[src/rtl/button_event_if.sv]
// Event port between the button event arbiter and its consumer: one event
// per valid/ready handshake, plus the sticky overflow flag and its clear.
interface button_event_if #(
    parameter int NUM_BUTTONS = 4
);
    localparam int IDW = $clog2(NUM_BUTTONS);

    logic           evt_valid;
    logic           evt_ready;
    logic [IDW-1:0] evt_id;
    logic [1:0]     evt_kind;
    logic           evt_overflow;
    logic           clr_overflow;

    modport master (
        output evt_valid, evt_id, evt_kind, evt_overflow,
        input  evt_ready, clr_overflow
    );

    modport slave (
        input  evt_valid, evt_id, evt_kind, evt_overflow,
        output evt_ready, clr_overflow
    );
endinterface

[src/rtl/button_event_arbiter.sv]
// Turns debounced button levels into PRESS/LONG/RELEASE events and serializes
// them round-robin onto a single registered valid/ready event port.
//
// state | meaning
// IDLE  | button released, waiting for a rise
// HELD  | pressed, hold_cnt counting toward LONG
// LONG  | LONG already reported, hold_cnt frozen until release
module button_event_arbiter #(
    parameter int          NUM_BUTTONS       = 4,
    parameter logic [31:0] LONG_PRESS_CYCLES = 32'd12000000
) (
    input  logic                   hwclk,
    input  logic                   rst,
    input  logic [NUM_BUTTONS-1:0] btn_db,
    button_event_if.master         evt
);
    localparam int IDW = $clog2(NUM_BUTTONS);

    typedef enum logic [1:0] {
        ST_IDLE = 2'd0,
        ST_HELD = 2'd1,
        ST_LONG = 2'd2
    } state_t;

    logic [NUM_BUTTONS-1:0] btn_q, btn_prev, rise, fall;
    state_t                 st_q   [NUM_BUTTONS];
    state_t                 st_d   [NUM_BUTTONS];
    logic [31:0]            cnt_q  [NUM_BUTTONS];
    logic [31:0]            cnt_d  [NUM_BUTTONS];
    // Pending and set vectors per channel: bit0 press, bit1 long, bit2 release
    logic [2:0]             pend_q [NUM_BUTTONS];
    logic [2:0]             set_ev [NUM_BUTTONS];
    logic [2:0]             grant  [NUM_BUTTONS];

    logic           valid_q, ovf_q;
    logic [IDW-1:0] id_q, rr_ptr, win_id, rr_next;
    logic [1:0]     kind_q, win_kind;
    logic [2:0]     win_pend, win_onehot;
    logic           have_win, load, drop;
    int             arb_idx;

    assign rise = btn_q & ~btn_prev;
    assign fall = ~btn_q & btn_prev;

    always_comb begin
        for (int i = 0; i < NUM_BUTTONS; i++) begin
            st_d[i]   = st_q[i];
            cnt_d[i]  = cnt_q[i];
            set_ev[i] = 3'b000;
            case (st_q[i])
                ST_IDLE: begin
                    if (rise[i]) begin
                        set_ev[i] = 3'b001;
                        cnt_d[i]  = 32'd0;
                        st_d[i]   = ST_HELD;
                    end
                end
                ST_HELD: begin
                    if (fall[i]) begin
                        set_ev[i] = 3'b100;
                        st_d[i]   = ST_IDLE;
                    end else if (cnt_q[i] == LONG_PRESS_CYCLES - 32'd1) begin
                        set_ev[i] = 3'b010;
                        st_d[i]   = ST_LONG;
                    end else begin
                        cnt_d[i] = cnt_q[i] + 32'd1;
                    end
                end
                ST_LONG: begin
                    if (fall[i]) begin
                        set_ev[i] = 3'b100;
                        st_d[i]   = ST_IDLE;
                    end
                end
                default: st_d[i] = ST_IDLE;
            endcase
        end
    end

    // Round-robin search from rr_ptr; within a channel PRESS > LONG > RELEASE
    always_comb begin
        have_win = 1'b0;
        win_id   = '0;
        arb_idx  = 0;
        for (int k = 0; k < NUM_BUTTONS; k++) begin
            arb_idx = (int'(rr_ptr) + k) % NUM_BUTTONS;
            if (!have_win && (|pend_q[arb_idx])) begin
                have_win = 1'b1;
                win_id   = IDW'(arb_idx);
            end
        end
        win_pend = pend_q[win_id];
        if (win_pend[0]) begin
            win_kind   = 2'b00;
            win_onehot = 3'b001;
        end else if (win_pend[1]) begin
            win_kind   = 2'b01;
            win_onehot = 3'b010;
        end else begin
            win_kind   = 2'b10;
            win_onehot = 3'b100;
        end
        load    = have_win && (!valid_q || evt.evt_ready);
        rr_next = (win_id == IDW'(NUM_BUTTONS - 1)) ? '0 : win_id + 1'b1;
    end

    always_comb begin
        drop = 1'b0;
        for (int i = 0; i < NUM_BUTTONS; i++) begin
            grant[i] = (load && (win_id == IDW'(i))) ? win_onehot : 3'b000;
            if (|(set_ev[i] & pend_q[i] & ~grant[i]))
                drop = 1'b1;
        end
    end

    always_ff @(posedge hwclk) begin
        if (rst) begin
            btn_q    <= '0;
            btn_prev <= '0;
            valid_q  <= 1'b0;
            id_q     <= '0;
            kind_q   <= 2'b00;
            ovf_q    <= 1'b0;
            rr_ptr   <= '0;
            for (int i = 0; i < NUM_BUTTONS; i++) begin
                st_q[i]   <= ST_IDLE;
                cnt_q[i]  <= 32'd0;
                pend_q[i] <= 3'b000;
            end
        end else begin
            btn_q    <= btn_db;
            btn_prev <= btn_q;
            for (int i = 0; i < NUM_BUTTONS; i++) begin
                st_q[i]   <= st_d[i];
                cnt_q[i]  <= cnt_d[i];
                pend_q[i] <= (pend_q[i] & ~grant[i]) | set_ev[i];
            end
            if (drop)
                ovf_q <= 1'b1;
            else if (evt.clr_overflow)
                ovf_q <= 1'b0;
            if (load) begin
                valid_q <= 1'b1;
                id_q    <= win_id;
                kind_q  <= win_kind;
                rr_ptr  <= rr_next;
            end else if (valid_q && evt.evt_ready) begin
                valid_q <= 1'b0;
            end
        end
    end

    assign evt.evt_valid    = valid_q;
    assign evt.evt_id       = id_q;
    assign evt.evt_kind     = kind_q;
    assign evt.evt_overflow = ovf_q;
endmodule
[src/flat_wrapper.sv]
// flat-port wrapper written by rule: the top's interface ports become plain ports
module button_event_arbiter_flat 
#(
    parameter int          NUM_BUTTONS       = 4,
    parameter logic [31:0] LONG_PRESS_CYCLES = 32'd12000000
)
  (hwclk, rst, btn_db, evt_evt_valid, evt_evt_id, evt_evt_kind, evt_evt_overflow, evt_evt_ready, evt_clr_overflow);
  button_event_if #(.NUM_BUTTONS(NUM_BUTTONS)) evt_i ();
  input  logic hwclk;
  input  logic rst;
  input  logic [NUM_BUTTONS-1:0] btn_db;
  output wire logic [$bits(evt_i.evt_valid)-1:0] evt_evt_valid;
  output wire logic [$bits(evt_i.evt_id)-1:0] evt_evt_id;
  output wire logic [$bits(evt_i.evt_kind)-1:0] evt_evt_kind;
  output wire logic [$bits(evt_i.evt_overflow)-1:0] evt_evt_overflow;
  input wire logic [$bits(evt_i.evt_ready)-1:0] evt_evt_ready;
  input wire logic [$bits(evt_i.clr_overflow)-1:0] evt_clr_overflow;
  assign evt_evt_valid = evt_i.evt_valid;
  assign evt_evt_id = evt_i.evt_id;
  assign evt_evt_kind = evt_i.evt_kind;
  assign evt_evt_overflow = evt_i.evt_overflow;
  assign evt_i.evt_ready = evt_evt_ready;
  assign evt_i.clr_overflow = evt_clr_overflow;
  button_event_arbiter #(.NUM_BUTTONS(NUM_BUTTONS), .LONG_PRESS_CYCLES(LONG_PRESS_CYCLES)) u_core (.hwclk(hwclk), .rst(rst), .btn_db(btn_db), .evt(evt_i));
endmodule
[config.mk]
export PLATFORM = asap7
export DESIGN_NAME = button_event_arbiter_flat
export DESIGN_NICKNAME = d
export VERILOG_FILES = /design/src/rtl/button_event_if.sv /design/src/rtl/button_event_arbiter.sv /design/src/flat_wrapper.sv
export SDC_FILE = /design/constraint.sdc
export NUM_CORES = 1
export LEC_CHECK = 0
export ABC_AREA = 0
export BUFFER_PORTS_ARGS = -buffer_cell BUFx2_ASAP7_75t_R
export CAP_MARGIN = 20
export CORE_UTILIZATION = 45
export CORNER = BC
export CTS_CLUSTER_DIAMETER = 30
export DETAILED_ROUTE_END_ITERATION = 8
export PLACE_DENSITY = 0.64
export SLEW_MARGIN = 20
export SYNTH_ARGS = -nofsm -noshare
export SYNTH_HDL_FRONTEND = slang
export SYNTH_SLANG_ARGS = --single-unit
[constraint.sdc]
# times in ps, capacitances in fF
create_clock -name hwclk -period 549 [get_ports hwclk]
set_clock_uncertainty 15 [all_clocks]
set_input_delay 137.25 -clock hwclk [delete_from_list [all_inputs] [get_ports hwclk]]
set_output_delay 137.25 -clock hwclk [all_outputs]
set_load 2 [all_outputs]
==> results of run 1 <==
flip-flops by register name (all words and copies together) (netlist names), named ones only:
name and cells:
u_core.btn_prev 4, u_core.evt.evt_valid 1, u_core.evt.evt_overflow 1, u_core.btn_q 4, u_core.pend_q 12, u_core.rr_ptr 2, u_core.evt.evt_kind 2, u_core.st_q 8
u_core.evt.evt_id 2, u_core.cnt_q 128
final timing paths:
| kind | to | from | slack [ps] |
|---|---|---|---|
| worst min-delay path | u_core.cnt_q[3][7]$_SDFFE_PP0P_ | u_core.cnt_q[3][7]$_SDFFE_PP0P_ | 21 |
| worst max-delay path | u_core.cnt_q[1][30]$_SDFFE_PP0P_ | u_core.cnt_q[1][4]$_SDFFE_PP0P_ | 183 |
| worst max register to register | u_core.cnt_q[1][30]$_SDFFE_PP0P_ | u_core.cnt_q[1][4]$_SDFFE_PP0P_ | 183 |
| worst min register to register | u_core.cnt_q[3][7]$_SDFFE_PP0P_ | u_core.cnt_q[3][7]$_SDFFE_PP0P_ | 21 |
metal layers:
| layer | part of all wire (%) | vias up | GRT usage, % |
|---|---|---|---|
| M4 | 4.4 | 32 | 1.782 |
| M2 | 48 | 3941 | 17.17 |
| M6 | 0 | 0 | 0 |
| M5 | 2.1 | 0 | 1.868 |
| M3 | 45 | 175 | 12.36 |
| M7 | 0 | - | 0 |
| M1 | - | 3057 | - |
area by class of cell:
type	count	area share [%]
clock buffer	24	3.972
clock inverter	8	0.5523
inverter	49	1.727
multi-input combinational	622	51.20
sequential	166	39.01
tap	118	2.773
timing repair buffer	13	0.7638
through the flow:
stage	instance area [um2]	hold WS, ps	worst slack (ps)	util, %	total power, W
after floorplan	116.3	19.74	205.8	-	0.0007224
after global placement	118.5	20.91	139.7	46.37	0.0007468
after detailed placement	118.5	21.19	136.9	46.37	0.0007452
after CTS	124.1	21.45	184.5	48.56	0.001181
after global routing	124.1	22.50	171.6	48.56	0.001207
final	124.1	21.37	182.8	48.56	0.001174
cell families after synthesis:
family	count (synthesis)	share of synthesized area [%]
buffers and inverters	79	3.737
XOR/XNOR	36	4.966
AO/OA/AOI/OAI	135	13.74
AND/OR/NAND/NOR	451	35.92
flip-flops	166	41.63
where the power goes:
group / switching, W / total, W / leakage (nW) / internal (W)
sequential: 0.0000164 / 0.000498 / 27.3 / 0.000481
combinational: 0.000133 / 0.000233 / 44.5 / 0.000100
clock: 0.000182 / 0.000443 / 5.21 / 0.000261
cells in the mapped netlist, drive strengths merged, types with 3 or more instances:
library cell    n
AND3           99
NOR2           30
AO31            3
DFFHQN        166
AOI211          8
AND5           10
BUF            30
OAI21          46
OA21           17
OA211          16
OR5            16
AO32            3
OR2            49
AND4           16
OAI22           3
NOR3            7
OR4            28
AOI21          18
INV            49
XOR2           28
AND2           61
NAND3           5
OR3            69
NAND2          61
AO21           19
XNOR2           8
critical path, stage by stage, from the launching register on:
cell,delay [ps]
DFFHQNx1,47
OR4x1,33
OR5x1,39
OR4x1,30
OR5x1,45
OR5x1,45
OR5x1,63
OAI21x1,16
AND3x2,22
==> results.py, run 1 <==
metrics = {
    "yosys": {
        "yosysWarnings": 1,
        "synth_cell_types": 30,
        "synthCells": 867,
        "async_flop_share_pct": 0,
        "synth_area_leaders": "DFFHQNx1, AND3x1, OR3x1",
        "syn-cell-area_um2": 116.3,
        "ys_ff_latch": 166,
        "ys_seq_area_share_pct": 41.63,
        "ys.flop_type": "DFFHQNx1",
        "synth_top_area_share_pct": 41.63,
        "yosysTopAreaCell": "DFFHQNx1",
        "synth_fp_nets": 875,
        "avgSynthCellArea_um2": 0.1341,
    },
    "placement": {
        "hpwl_um": 1212,
        "place_inst": 968,
        "gp_congestion": 0.5537,
        "port_buffers": 13,
    },
    "cells_and_area": {
        "multi_input_area_um2": 63.53,
        "final_nets": 877,
        "diodes": 0,
        "n_fill_cell": 1251,
        "area_delta_synth_final_pct": 6.709,
        "most-common-layout-cells": "DFFHQNx1, AND3x1, OR3x1",
        "fin_cells": 1000,
        "drive_above_1_share_pct": 26.19,
        "regArea_um2": 48.41,
        "final_common_cell": "DFFHQNx1",
    },
    "timing": {
        "tightest_slew_ps": 128.1,
        "fin_crit_sh_pct": 66.70,
        "tns_ps": 0,
        "finalCriticalPeriod_ps": 366.2,
        "rsz0062_at_grt": "false",
        "max_freq_mhz": 2731,
        "max_slew_margin_pct": 59.96,
        "slew_viol_final": 0,
        "setup_violations": 0,
        "finalHoldViolCount": 0,
    },
    "setup_path": {
        "crit_path_end_kind": "register",
        "critPathKind": "register to register",
        "cp_data_required_time_ps": 590,
        "arrival_ps": 408,
        "reg2regPathDepth": 8,
        "crit_fanout": 11,
        "startpoint_type": "register",
    },
    "drt": {
        "drt_iter0_drc": 169,
        "m3_length_um": 794,
        "wire_per_inst_um": 1.755,
        "wl_um": 1755,
        "dr.pass1.iters": 4,
        "wl_m4_um": 77,
        "drc_errors": 0,
        "vias_per_cell": 7.205,
        "vias": 7205,
        "wl_m2_um": 847,
        "ant_nets": 0,
    },
    "die": {
        "dieArea_um2": 326.7,
        "fp.dieW_um": 18.07,
        "io_pins": 14,
        "core_um2": 255.5,
        "die_h_um": 18.07,
        "start_util_pct": 45.51,
        "rows": 59,
    },
    "grt": {
        "grt_pass1_vias": 6666,
        "grt_pass1_wl_um": 2977,
        "grt_start_max_net_pins": 32,
        "grt_overflow": 0,
        "grt_usage_pct": 6.753,
    },
    "clock_network": {
        "cts-root-buf": "BUFx4",
        "clock-sinks": 166,
        "h-tree-depth": 4,
        "cts_buffers": 17,
        "clock_path_buffers": 2,
        "ctsHoldBuffers": 0,
        "post-cts-setup-buffers": 0,
        "cts_resized": 0,
        "clkTransAtPathRegs_ps": 14,
        "cts_tree": "built",
        "clock_latency_ps": 66,
    },
    "pwr": {
        "p_leak_nw": 76.99,
        "ir_drop_mv": 5.982,
        "powerDensity_mw_per_mm2": 9459,
    },
    "min_path": {
        "holdPathStages": 1,
        "hp-class": "register to register",
    },
    "job": {
        "maxCapViolations": 0,
    },
    "run_status": {
        "outcome": "finished, final reports clean",
    },
}
Note: power is estimated with default switching activity, not from simulation.
==> run 2: changes to the inputs <==
--- a/config.mk
+++ b/config.mk
@@ -12,7 +12,7 @@
 export CORNER = BC
 export CTS_CLUSTER_DIAMETER = 30
 export DETAILED_ROUTE_END_ITERATION = 8
-export PLACE_DENSITY = 0.64
+export PLACE_DENSITY = 0.66
 export SLEW_MARGIN = 20
 export SYNTH_ARGS = -nofsm -noshare
 export SYNTH_HDL_FRONTEND = slang
==> constraint.sdc (replaced) <==
# times in ps, capacitances in fF
create_clock -name hwclk -period 320 [get_ports hwclk]
set_clock_uncertainty 15 [all_clocks]
set_input_delay 80 -clock hwclk [delete_from_list [all_inputs] [get_ports hwclk]]
set_output_delay 80 -clock hwclk [all_outputs]
set_load 2 [all_outputs]
==> run 2 against run 1 <==
  * Largest cell class unchanged
  * Flip-flop and latch count unchanged
  * Largest power group unchanged
  * Combinational power increased by 90%
  * Critical path type unchanged
  * Global-route usage increased by 0.32 points
  * Power increased by 77%
  * Highest routed layer unchanged
==> results.py, run 2 (synthesis results as in run 1) <==
metrics = {
    "placement": {
        "port_buffers": 13,
        "gp_congestion": 0.5612,
        "hpwl_um": 1317,
        "place_area_um2": 125.8,
    },
    "setup_path": {
        "cp_num_buf_inv": 1,
        "crit_family": "simple AND/OR/NAND/NOR gates",
        "startpoint_type": "register",
        "critPathKind": "register to register",
        "crit_fanout": 11,
        "crit_path_end_kind": "register",
        "cp_common_cell": "OR5x1",
        "cp_cell_sequence": "OR4x1, OR5x1, OR4x1, OR5x1, OR5x1, OR5x1, BUFx6f, OR3x1, AND3x2",
        "cpPeakStageDelay_ps": 42,
        "cp_data_required_time_ps": 362,
        "worst_path_max_delay_cell": "DFFHQNx1",
        "arrival_ps": 356,
    },
    "die": {
        "rows": 59,
        "fp.dieW_um": 18.07,
        "dieArea_um2": 326.7,
        "core_um2": 255.5,
        "io_pins": 14,
        "start_util_pct": 45.51,
        "die_h_um": 18.07,
    },
    "cells_and_area": {
        "fin_area_um2": 132.3,
        "area_delta_synth_final_pct": 13.76,
        "drive_above_1_share_pct": 32.50,
        "largest_reg_flops": 128,
        "final_common_cell": "DFFHQNx1",
        "diodes": 0,
        "final_nets": 959,
        "most-common-layout-cells": "DFFHQNx1, AND3x1, BUFx3",
        "top_register": "u_core.cnt_q",
        "final_core_util_pct": 51.77,
        "top_regs": "u_core.cnt_q: 128 flops, u_core.pend_q: 12 flops, u_core.st_q: 8 flops",
    },
    "clock_network": {
        "ctsHoldBuffers": 0,
        "h-tree-depth": 4,
        "cts_tree": "built",
        "cts-root-buf": "BUFx4",
        "clock_path_buffers": 2,
        "clkTransAtPathRegs_ps": 13,
        "clock-sinks": 166,
        "clock_latency_ps": 66,
        "cts_buffers": 17,
    },
    "drt": {
        "wire_per_inst_um": 1.713,
        "vias_per_cell": 7.035,
        "wl_um": 1852,
        "dr.pass1.iters": 4,
        "drc_errors": 0,
        "drt_iter0_drc": 156,
        "ant_nets": 0,
        "vias": 7605,
    },
    "grt": {
        "grt_overflow": 0,
        "grt_pass1_wl_um": 3104,
        "grt_start_max_net_pins": 32,
        "grt_pass1_vias": 7087,
        "grt_usage_pct": 7.075,
    },
    "job": {
        "maxCapViolations": 0,
    },
    "run_status": {
        "outcome": "finished, final reports clean",
    },
    "timing": {
        "slew_viol_final": 0,
        "max_slew_margin_pct": 69.46,
        "finalHoldViolCount": 0,
        "tightest_slew_ps": 97.74,
        "fin_crit_sh_pct": 98.08,
        "finalCriticalPeriod_ps": 313.9,
        "tns_ps": 0,
        "max_freq_mhz": 3186,
        "setup_violations": 0,
    },
    "min_path": {
        "hp-class": "input port to register",
    },
    "pwr": {
        "p_leak_nw": 89.03,
        "ir_drop_mv": 5.474,
        "powerDensity_mw_per_mm2": 15680,
    },
}
run 2: worst paths after layout:
path | start | end | slack, ps | depth (start not counted)
setup / recovery | u_core.cnt_q[1][6]$_SDFFE_PP0P_ | u_core.cnt_q[1][29]$_SDFFE_PP0P_ | 6 | 9
setup reg to reg | u_core.cnt_q[1][6]$_SDFFE_PP0P_ | u_core.cnt_q[1][29]$_SDFFE_PP0P_ | 6 | 9
hold / removal | btn_db[3] | u_core.btn_q[3]$_SDFF_PP0_ | 13 | 2
hold reg to reg | u_core.cnt_q[3][7]$_SDFFE_PP0P_ | u_core.cnt_q[3][7]$_SDFFE_PP0P_ | 22 | 1
run 2: power by group:
| part | leakage (nW) | internal, W | total, W | switching [W] |
|---|---|---|---|---|
| Clock | 5.42 | 0.000453 | 0.000783 | 0.000331 |
| Combinational | 56.3 | 0.000200 | 0.000442 | 0.000243 |
| Sequential | 27.3 | 0.000825 | 0.000848 | 0.0000234 |
| Total | 89.0 | 0.00148 | 0.00207 | 0.000597 |
run 2: cell type report:
| class | instances | area [um2] |
|---|---|---|
| Tap cell | 118 | 3.441 |
| Clock buffer | 22 | 4.870 |
| Multi-Input combinational cell | 622 | 63.70 |
| Inverter | 49 | 2.143 |
| Timing Repair Buffer | 95 | 8.179 |
| Sequential cell | 166 | 48.41 |
| Fill cell | 1305 | 123.2 |
| Clock inverter | 9 | 1.531 |
run 2: through the flow:
step,std cells,setup slack [ps],total power [W],hold slack (ps)
global placement,1049,4.590,0.001317,20.71
global route,1081,-0.3691,0.002126,8.394
finish,1081,6.131,0.002074,12.89
floorplan,867,-11.62,0.001240,19.74
detailed placement,1049,2.213,0.001317,21.18
CTS,1080,4.931,0.002084,11.19
run 2: what timing repair did:
item | in CTS | in global routing
endpoints found under the hold margin | 0 | 0
gates resized for setup | 0 | 0
endpoints found under the setup margin | 0 | 5
setup buffers | 0 | 1
run 2: per-layer routing:
metal / vias to the layer above / GRT usage [%] / wire length, um
M2: 4172 / 16.90 / 820
M1: 3220 / - / -
M4: 22 / 1.891 / 86
M7: - / 0 / 0
M6: 0 / 0 / 0
M3: 191 / 14.18 / 922
M5: 0 / 1.494 / 22
==> run 3: changes to the inputs <==
--- a/config.mk
+++ b/config.mk
@@ -10,6 +10,7 @@
 export CAP_MARGIN = 20
 export CORE_UTILIZATION = 45
 export CORNER = BC
+export CTS_BUF_LIST = BUFx4_ASAP7_75t_R BUFx8_ASAP7_75t_R BUFx16f_ASAP7_75t_R
 export CTS_CLUSTER_DIAMETER = 30
 export DETAILED_ROUTE_END_ITERATION = 8
 export PLACE_DENSITY = 0.66
==> run 3 against run 2 <==
  * Global-route usage barely moved
  * Setup slack got worse by 0.31 ps
  * Sequential power barely moved
  * Critical path type unchanged
  * Non-clock buffer count rose by 4
  * Clock power rose by 26%
  * Highest routed layer unchanged
  * Final cell count rose by 0.37%
==> results.py, run 3 (synthesis results as in run 1) <==
metrics = {
    "clock_network": {
        "cts_tree": "built",
        "cts-root-buf": "BUFx4",
        "clock_path_buffers": 2,
        "cts_resized": 0,
        "h-tree-depth": 4,
        "clock_latency_ps": 81,
        "clock-sinks": 166,
        "clkTransAtPathRegs_ps": 12,
        "cts_buffers": 17,
    },
    "setup_path": {
        "worst_path_max_delay_cell": "DFFHQNx1",
        "crit_fanout": 11,
        "startpoint_type": "register",
        "cp_common_cell": "OR5x1",
        "arrival_ps": 370,
        "cp_cell_sequence": "OR4x1, OR5x1, OR4x1, OR5x1, OR5x1, OR5x1, BUFx6f, OR3x1, AND3x2",
        "cp_data_required_time_ps": 376,
        "cpPeakStageDelay_ps": 42,
        "crit_path_end_kind": "register",
        "critPathKind": "register to register",
    },
    "job": {
        "maxCapViolations": 0,
    },
    "timing": {
        "finalCriticalPeriod_ps": 314.2,
        "max_slew_margin_pct": 68.73,
        "setup_violations": 0,
        "tns_ps": 0,
        "max_freq_mhz": 3183,
        "rsz0062_at_grt": "false",
        "fin_crit_sh_pct": 98.18,
        "tightest_slew_ps": 100.1,
        "finalHoldViolCount": 0,
        "slew_viol_final": 0,
        "setup_slack_ps": 5.824,
    },
    "cells_and_area": {
        "most-common-layout-cells": "DFFHQNx1, AND3x1, BUFx3",
        "diodes": 0,
        "final_nets": 963,
        "multi_input_area_um2": 63.70,
        "regArea_um2": 48.41,
        "n_fill_cell": 1295,
        "top_regs": "u_core.cnt_q: 128 flops, u_core.pend_q: 12 flops, u_core.st_q: 8 flops",
        "top_register": "u_core.cnt_q",
        "final_common_cell": "DFFHQNx1",
        "area_delta_synth_final_pct": 15.39,
        "largest_reg_flops": 128,
        "drive_above_1_share_pct": 32.78,
    },
    "grt": {
        "grt_pass1_wl_um": 3103,
        "grt_start_max_net_pins": 32,
        "grt_usage_pct": 7.081,
        "grt_pass1_vias": 7073,
        "grt_overflow": 0,
    },
    "placement": {
        "place_ws_ps": 2.213,
        "gp_congestion": 0.5612,
        "port_buffers": 13,
        "hpwl_um": 1317,
    },
    "drt": {
        "vias_per_cell": 6.994,
        "ant_nets": 0,
        "wire_per_inst_um": 1.706,
        "drt_iter0_drc": 177,
        "dr.pass1.iters": 4,
        "vias": 7588,
        "drc_errors": 0,
        "wl_um": 1851,
    },
    "die": {
        "rows": 59,
        "io_pins": 14,
        "fp.dieW_um": 18.07,
        "die_h_um": 18.07,
        "core_um2": 255.5,
        "dieArea_um2": 326.7,
        "start_util_pct": 45.51,
    },
    "pwr": {
        "powerDensity_mw_per_mm2": 16980,
        "fin_total_pwr_w": 0.002277,
        "p_leak_nw": 91.00,
        "ir_drop_mv": 6.467,
    },
    "run_status": {
        "outcome": "finished, final reports clean",
    },
    "min_path": {
        "hp-class": "input port to register",
    },
}
## run 3: cell count changes in the layout (fill, tap and decap cells not counted)
| cell | previous run | this run |
|---|---|---|
| BUFx8 | 0 | 1 |
| BUFx4f | 1 | 0 |
| BUFx2 | 14 | 17 |
| BUFx10 | 16 | 0 |
| BUFx16f | 0 | 19 |
| BUFx24 | 3 | 0 |
| BUFx4 | 1 | 2 |
## run 3: routing by layer
layer	vias up	routed length (um)	track usage (%)
M1	3228	-	-
M3	193	921	14.10
M4	24	76	1.650
M6	0	0	0
M7	-	0	0
M5	0	28	1.793
M2	4143	825	16.98
## run 3: metrics by stage
stage               hold slack (ps)  cell area (um2)  instances  utilization, %
finish                        7.130            134.2       1085           52.51
global route                  3.897            134.2       1085           52.51
CTS                           7.002            134.1       1084           52.48
detailed placement            21.18            125.8       1049           49.23
global placement              20.71            125.8       1049           49.23
floorplan                     19.74            116.7        867               -
## run 3: worst max-delay path: cells and delay by family (launching register included)
kind / cells / cell delay, ps
buffers and inverters: 1 / 18
flip-flops: 1 / 42
AND/OR/NAND/NOR: 8 / 229
## run 3: path summary, 6_finish.rpt
path,from,end,slack [ps],depth (start not counted)
setup / recovery,u_core.cnt_q[1][6]$_SDFFE_PP0P_,u_core.cnt_q[1][29]$_SDFFE_PP0P_,6,9
hold / removal,btn_db[2],u_core.btn_q[2]$_SDFF_PP0_,7,3
setup reg to reg,u_core.cnt_q[1][6]$_SDFFE_PP0P_,u_core.cnt_q[1][29]$_SDFFE_PP0P_,6,9
hold reg to reg,u_core.btn_q[3]$_SDFF_PP0_,u_core.btn_prev[3]$_SDFF_PP0_,21,1
## run 3: power breakdown
group          switching (W)  leakage, nW  internal [W]
Combinational       0.000242         56.5      0.000201
Clock               0.000370         7.21      0.000615
Sequential         0.0000232         27.3      0.000826
Total               0.000635         91.0       0.00164
## run 3: cell type report
type	instances	area share, %
Multi-Input combinational cell	622	47.48
Sequential cell	166	36.08
Timing Repair Buffer	99	6.314
Clock buffer	22	4.825
Tap cell	118	2.565
Inverter	49	1.597
Clock inverter	9	1.141
## run 3: repair_timing
item | in CTS | in global routing
hold buffers | 4 | 0
setup buffers | 0 | 1
setup endpoints to repair | 0 | 5
endpoints found under the hold margin | 4 | 0
